<file path="src/rtl/gemv_requant_if.sv">
// Read/write port bundle between a gemv_requant stage and its neighbouring gemv_cores:
// the Y read port of the upstream core and the X write port of the downstream core.
interface gemv_requant_if;
   logic        y_rd_en;
   logic [31:0] y_rd_data;
   logic        x_wr_en;
   logic [7:0]  x_wr_data;

   // requantizer side
   modport master (
      output y_rd_en,
      input  y_rd_data,
      output x_wr_en,
      output x_wr_data
   );

   // core / buffer side
   modport slave (
      input  y_rd_en,
      output y_rd_data,
      input  x_wr_en,
      input  x_wr_data
   );
endinterface

</file>
<file path="src/rtl/gemv_requant.sv">
// gemv_requant: drains int32 accumulator results from a gemv_core, requantizes each
// to int8 (scale, round half toward +inf, zero point, optional ReLU, saturate) and
// writes it straight into the next layer's X buffer. Four cycles per element:
// RD -> MUL -> QNT -> WR, all outputs registered.
module gemv_requant #(
   parameter int ACC_W = 32,
   parameter int CNT_W = 7
) (
   input  logic               clk,
   input  logic               reset,
   input  logic               start,
   input  logic               count_64,
   input  logic [31:0]        mult,
   input  logic [4:0]         shift,
   input  logic [7:0]         zero_point,
   input  logic               relu_en,
   input  logic               clear_done,
   output logic               busy,
   output logic               done,
   output logic [CNT_W-1:0]   sat_count,
   gemv_requant_if.master     bus
);

   typedef enum logic [2:0] {
      S_IDLE,
      S_RD,
      S_MUL,
      S_QNT,
      S_WR,
      S_DONE
   } state_t;

   // Rounding right shift: adds half an LSB of the result before the arithmetic shift,
   // so ties go toward +inf. A zero shift passes the product through untouched.
   function automatic logic signed [63:0] round_shift(input logic signed [63:0] p,
                                                      input logic [4:0] sh);
      logic signed [63:0] bias;
      bias = 64'sd1 <<< (sh - 5'd1);
      if (sh == 5'd0) begin
         return p;
      end
      return (p + bias) >>> sh;
   endfunction

   // Clamp to [lo, 127]; lo is either -128 or the zero point when ReLU is on.
   function automatic logic [7:0] clamp_int8(input logic signed [63:0] v,
                                             input logic signed [63:0] lo);
      if (v > 64'sd127) begin
         return 8'h7f;
      end else if (v < lo) begin
         return lo[7:0];
      end
      return v[7:0];
   endfunction

   // Only a true int8 overflow counts; the ReLU floor is not a saturation event.
   function automatic logic is_sat(input logic signed [63:0] v);
      return (v > 64'sd127) || (v < -64'sd128);
   endfunction

   state_t                   state_q, state_d;
   logic [CNT_W-1:0]         idx_q, idx_d;
   logic [CNT_W-1:0]         sat_q, sat_d;
   logic                     cnt64_q, cnt64_d;
   logic signed [31:0]       mult_q, mult_d;
   logic [4:0]               shift_q, shift_d;
   logic signed [7:0]        zp_q, zp_d;
   logic                     relu_q, relu_d;
   logic signed [ACC_W-1:0]  y_raw_q, y_raw_d;
   logic signed [2*ACC_W-1:0] prod_q, prod_d;
   logic [7:0]               x_data_q, x_data_d;
   logic                     busy_q, busy_d;
   logic                     done_q, done_d;
   logic                     y_rd_en_q, y_rd_en_d;
   logic                     x_wr_en_q, x_wr_en_d;

   logic signed [63:0]       zp_ext;
   logic signed [63:0]       qnt_v;
   logic signed [63:0]       qnt_lo;
   logic [CNT_W-1:0]         last_idx;

   assign zp_ext   = $signed({{56{zp_q[7]}}, zp_q});
   assign qnt_v    = round_shift(prod_q, shift_q) + zp_ext;
   assign qnt_lo   = relu_q ? zp_ext : -64'sd128;
   assign last_idx = cnt64_q ? CNT_W'(63) : CNT_W'(31);

   // Next-state and datapath: one stage of work per state, outputs decoded from next state
   always_comb begin
      state_d  = state_q;
      idx_d    = idx_q;
      sat_d    = sat_q;
      cnt64_d  = cnt64_q;
      mult_d   = mult_q;
      shift_d  = shift_q;
      zp_d     = zp_q;
      relu_d   = relu_q;
      y_raw_d  = y_raw_q;
      prod_d   = prod_q;
      x_data_d = x_data_q;

      unique case (state_q)
         S_IDLE: begin
            if (start) begin
               cnt64_d = count_64;
               mult_d  = $signed(mult);
               shift_d = shift;
               zp_d    = $signed(zero_point);
               relu_d  = relu_en;
               idx_d   = '0;
               sat_d   = '0;
               state_d = S_RD;
            end
         end
         S_RD: begin
            // captured on the same edge the core advances its read index
            y_raw_d = $signed(bus.y_rd_data);
            state_d = S_MUL;
         end
         S_MUL: begin
            prod_d  = y_raw_q * mult_q;
            state_d = S_QNT;
         end
         S_QNT: begin
            x_data_d = clamp_int8(qnt_v, qnt_lo);
            if (is_sat(qnt_v)) begin
               sat_d = sat_q + CNT_W'(1);
            end
            state_d = S_WR;
         end
         S_WR: begin
            if (idx_q == last_idx) begin
               state_d = S_DONE;
            end else begin
               idx_d   = idx_q + CNT_W'(1);
               state_d = S_RD;
            end
         end
         S_DONE: begin
            if (clear_done) begin
               state_d = S_IDLE;
            end
         end
         default: state_d = S_IDLE;
      endcase

      busy_d    = (state_d == S_RD) || (state_d == S_MUL) ||
                  (state_d == S_QNT) || (state_d == S_WR);
      done_d    = (state_d == S_DONE);
      y_rd_en_d = (state_d == S_RD);
      x_wr_en_d = (state_d == S_WR);
   end

   // State, config, pipeline and output registers; reset clears everything
   always_ff @(posedge clk or posedge reset) begin
      if (reset) begin
         state_q   <= S_IDLE;
         idx_q     <= '0;
         sat_q     <= '0;
         cnt64_q   <= 1'b0;
         mult_q    <= '0;
         shift_q   <= '0;
         zp_q      <= '0;
         relu_q    <= 1'b0;
         y_raw_q   <= '0;
         prod_q    <= '0;
         x_data_q  <= '0;
         busy_q    <= 1'b0;
         done_q    <= 1'b0;
         y_rd_en_q <= 1'b0;
         x_wr_en_q <= 1'b0;
      end else begin
         state_q   <= state_d;
         idx_q     <= idx_d;
         sat_q     <= sat_d;
         cnt64_q   <= cnt64_d;
         mult_q    <= mult_d;
         shift_q   <= shift_d;
         zp_q      <= zp_d;
         relu_q    <= relu_d;
         y_raw_q   <= y_raw_d;
         prod_q    <= prod_d;
         x_data_q  <= x_data_d;
         busy_q    <= busy_d;
         done_q    <= done_d;
         y_rd_en_q <= y_rd_en_d;
         x_wr_en_q <= x_wr_en_d;
      end
   end

   assign busy          = busy_q;
   assign done          = done_q;
   assign sat_count     = sat_q;
   assign bus.y_rd_en   = y_rd_en_q;
   assign bus.x_wr_en   = x_wr_en_q;
   assign bus.x_wr_data = x_data_q;

endmodule

</file>
<file path="src/flat_wrapper.sv">
// flat-port wrapper written by rule: the top's interface ports become plain ports
module gemv_requant_flat 
#(
   parameter int ACC_W = 32,
   parameter int CNT_W = 7
)
  (clk, reset, start, count_64, mult, shift, zero_point, relu_en, clear_done, busy, done, sat_count, bus_y_rd_en, bus_y_rd_data, bus_x_wr_en, bus_x_wr_data);
  gemv_requant_if bus_i ();
  input  logic clk;
  input  logic reset;
  input  logic start;
  input  logic count_64;
  input  logic [31:0] mult;
  input  logic [4:0] shift;
  input  logic [7:0] zero_point;
  input  logic relu_en;
  input  logic clear_done;
  output logic busy;
  output logic done;
  output logic [CNT_W-1:0] sat_count;
  output wire logic [$bits(bus_i.y_rd_en)-1:0] bus_y_rd_en;
  input wire logic [$bits(bus_i.y_rd_data)-1:0] bus_y_rd_data;
  output wire logic [$bits(bus_i.x_wr_en)-1:0] bus_x_wr_en;
  output wire logic [$bits(bus_i.x_wr_data)-1:0] bus_x_wr_data;
  assign bus_y_rd_en = bus_i.y_rd_en;
  assign bus_i.y_rd_data = bus_y_rd_data;
  assign bus_x_wr_en = bus_i.x_wr_en;
  assign bus_x_wr_data = bus_i.x_wr_data;
  gemv_requant #(.ACC_W(ACC_W), .CNT_W(CNT_W)) u_core (.clk(clk), .reset(reset), .start(start), .count_64(count_64), .mult(mult), .shift(shift), .zero_point(zero_point), .relu_en(relu_en), .clear_done(clear_done), .busy(busy), .done(done), .sat_count(sat_count), .bus(bus_i));
endmodule
</file>
<file path="config.mk">
export PLATFORM = asap7
export DESIGN_NAME = gemv_requant_flat
export DESIGN_NICKNAME = d
export VERILOG_FILES = /design/src/rtl/gemv_requant_if.sv /design/src/rtl/gemv_requant.sv /design/src/flat_wrapper.sv
export SDC_FILE = /design/constraint.sdc
export NUM_CORES = 2
export LEC_CHECK = 0
export BUFFER_PORTS_ARGS = -buffer_cell BUFx2_ASAP7_75t_R
export CORE_AREA = 1 1 57.6 57.8
export CORNER = TC
export DETAILED_ROUTE_END_ITERATION = 10
export DIE_AREA = 0 0 58.6 58.8
export GPL_TIMING_DRIVEN = 1
export SLEW_MARGIN = 20
export SYNTH_ARGS = -nofsm -noshare
export SYNTH_HDL_FRONTEND = slang
export SYNTH_SLANG_ARGS = --single-unit
</file>
<file path="constraint.sdc">
# times in ps, capacitances in fF
create_clock -name clk -period 2510 [get_ports clk]
set_clock_uncertainty 20 [all_clocks]
set_input_delay 125.5 -clock clk [delete_from_list [all_inputs] [get_ports clk]]
set_output_delay 125.5 -clock clk [all_outputs]
set_load 1 [all_outputs]
</file>
==> flow_metrics.py <==
metrics = {
    "place": {
        "final_wtd_congestion": 0.636,
        "post-place-ws_ps": 1043,
        "portBuffers": 101,
        "detailed_place_hpwl_mm": 20.7,
    },
    "routing": {
        "wire_per_inst_um": 2.80,
        "m4WireLength_mm": 3.32,
        "final_antenna_net_count": 0,
        "routedLengthm2_mm": 9.73,
        "route.vias.total": 73500,
        "firstDrtPassIters": 5,
        "route.detailed.drc": 0,
        "finalWirelength_mm": 26.0,
        "detail_route.iter0.violations": 1940,
        "drt-vias-per-instance": 7.94,
        "route.top_layer_used": "M7",
        "m3_wirelength_mm": 12.4,
    },
    "clocking": {
        "post-cts-setup-buffer-count": 0,
        "number_of_clock_buffers_inserted_by_tritoncts": 25,
        "cts.sinks": 172,
        "cts-hold-fix-buffers": 0,
        "insertion_delay_ps": 90,
        "cts.htree.levels": 4,
        "path_clk_slew_ps": 13,
        "clock_root_buffer": "BUFx16f_ASAP7_75t_R",
        "tritoncts": "built",
        "post_cts_resize_count": 0,
        "clockBufferDepth": 3,
    },
    "timing": {
        "report.final.setup_viol": 0,
        "final_min_period_over_clock_period": 0.599,
        "fmax_mhz": 665,
        "max-slew-margin-rel": 0.222,
        "finalHoldViolCount": 0,
        "tightestPinTransition_ps": 249,
        "fin_tns_setup_ps": 0,
        "setup_repair_after_global_routing_missed_its_margin": "false",
        "final.hold.worst_slack_ps": 36.9,
        "final.setup.worst_slack_ps": 1007,
        "timing_max_transition_violations_final": 0,
        "period_needed_ps": 1503,
    },
    "synth": {
        "post_synth_instance_area_um2": 955,
        "yosys.area.top_type": "FAx1_ASAP7_75t_R",
        "synth_cells": 8772,
        "synth-warning-count": 1,
        "netlist.area_leader.share": 0.221,
        "postSynth.asyncResetShare": 1.00,
        "post-synth-top-count-cell": "INVx1_ASAP7_75t_R",
        "dominantRegCellSynth": "DFFASRHQNx1_ASAP7_75t_R",
        "syn_avg_cell_area_um2": 0.109,
        "synth.cells.most_frequent": "INVx1_ASAP7_75t_R, NOR2x1_ASAP7_75t_R, FAx1_ASAP7_75t_R",
        "post_synth_main_area_contributors": "FAx1_ASAP7_75t_R, NOR2x1_ASAP7_75t_R, INVx1_ASAP7_75t_R",
        "yosys_register_bits": 172,
        "synth.yosys.seq_area_share": 0.0683,
        "post_synth_num_cell_types": 54,
    },
    "grt": {
        "grt_max_degree": 82,
        "grt.overflow.total": 0,
        "grt_first_pass_wirelength_mm": 39.1,
        "first_global_vias": 66000,
        "track_usage": 0.0896,
    },
    "die": {
        "floorplan.die.width_um": 58.6,
        "placement_rows": 210,
        "floorplan.die.height_um": 58.8,
        "die-area_mm2": 0.00345,
        "initial_core_utilization": 0.298,
        "design.portCount": 102,
        "core_area_mm2": 0.00321,
    },
    "setup_path": {
        "cell_with_the_most_instances_on_the_worst_path": "OR3x1_ASAP7_75t_R",
        "endpoint_kind": "flop",
        "timing.critical_path.fanout_max": 47,
        "r2r_slack_ps": 1007,
        "crit_arrival_ps": 1545,
        "cp.required_ps": 2552,
        "critical_path.slowest_cell": "INVx3_ASAP7_75t_R",
        "critPathKind": "reg2reg",
        "launch_instance_of_the_worst_register_to_register_path": "u_core.shift_q[0]",
        "crit_path_max_incr_delay_ps": 81,
        "crit_path_start_kind": "flop",
        "reg2reg_to": "u_core.sat_count[6]",
        "worstRegToRegCells": 31,
    },
    "flow_run": {
        "drv.max_cap_violation_count": 0,
    },
    "finish": {
        "flow.area_growth_from_synthesis_pct": 1.36,
        "n_antenna_cell": 0,
        "nNetsFinal": 9746,
        "layout-drive-gt1-share": 0.249,
        "fillerInstances": 15400,
    },
    "min_path": {
        "worst_hold_startpoint": "u_core.bus.x_wr_data[6]",
        "end_point_of_the_most_critical_hold_path": "u_core.bus.x_wr_data[6]",
        "worst_hold_depth": 1,
        "min_path_type": "reg2reg",
    },
    "run_status": {
        "status": "complete, no violations",
    },
}
## cells in the final DEF (no fill, tap or decap), types with 139 or more instances in the layout
cell type / count
AND2x2_ASAP7_75t_R: 303
AND3x1_ASAP7_75t_R: 195
AO21x1_ASAP7_75t_R: 308
DFFASRHQNx1_ASAP7_75t_R: 172
FAx1_ASAP7_75t_R: 1034
INVx1_ASAP7_75t_R: 2021
NAND2x1_ASAP7_75t_R: 344
NOR2x1_ASAP7_75t_R: 1049
OA21x2_ASAP7_75t_R: 343
OR2x2_ASAP7_75t_R: 319
OR3x1_ASAP7_75t_R: 290
OR4x1_ASAP7_75t_R: 140
TIEHIx1_ASAP7_75t_R: 172
XNOR2x2_ASAP7_75t_R: 368
XOR2x2_ASAP7_75t_R: 139
## state kept, by name, indices dropped and copies added (netlist names)
signal,flops
u_core.prod_q,64
u_core.mult_q,32
u_core.y_raw_q,32
u_core.bus.x_wr_data,8
u_core.zp_q,8
u_core.idx_q,7
u_core.sat_count,7
u_core.shift_q,5
u_core.state_q,3
u_core.bus.x_wr_en,1
u_core.bus.y_rd_en,1
u_core.busy,1
u_core.cnt64_q,1
u_core.done,1
u_core.relu_q,1
## per-layer routing
layer | up-vias | global-route usage
M1 | 25000 | -
M6 | 2 | 0
M7 | - | 0.000222
M3 | 5460 | 0.176
M4 | 329 | 0.0241
M5 | 2 | 0.0111
M2 | 42700 | 0.225
## final cells by class
cell class              count  area [µm²]  area share
clock buffers              28        9.48     0.00979
clock inverters             3       0.248    0.000256
inverters                2028        88.9      0.0919
multi-input cells        6027         761       0.786
flip-flops and latches    172        65.2      0.0674
well taps                 632        18.4      0.0190
tie cells                 172        7.52     0.00777
repair buffers            203        17.5      0.0181
## per-stage QoR
step | cells | util | area (µm²)
floorplan | 8943 | - | 962
global placement | 9233 | 0.299 | 958
detailed placement | 9233 | 0.299 | 958
CTS | 9264 | 0.302 | 967
global route | 9265 | 0.302 | 968
finish | 9265 | 0.302 | 968
## kinds of logic after synthesis
logic type               share of synthesized area
AO/OA/AOI/OAI                                0.198
adder cells (fa/ha/maj)                      0.234
XOR/XNOR                                    0.0855
flip-flops                                  0.0683
AND/OR/NAND/NOR                              0.280
other                                    0.0000458
buffers and inverters                        0.135
## worst max-delay path, delay by kind of cell (launching register included)
kind / cells / cell delay (ps)
AO/OA/AOI/OAI: 13 / 506
XOR/XNOR: 1 / 31
adder cells (fa/ha/maj): 1 / 33
buffers and inverters: 2 / 132
flip-flops: 1 / 54
AND/OR/NAND/NOR: 14 / 653
## worst max path at each step
stage               cells after the start               start                      end
floorplan                              41   u_core.shift_q[0]  u_core.bus.x_wr_data[0]
global placement                       39  u_core.y_raw_q[15]        u_core.prod_q[63]
detailed placement                     31   u_core.shift_q[0]      u_core.sat_count[6]
CTS                                    39  u_core.y_raw_q[15]        u_core.prod_q[63]
global route                           31   u_core.shift_q[0]      u_core.sat_count[6]
finish                                 31   u_core.shift_q[0]      u_core.sat_count[6]
Power is left out: the tool's default activity adds up to more than one toggle a clock period on the data nets, which glitch-free logic cannot reach.
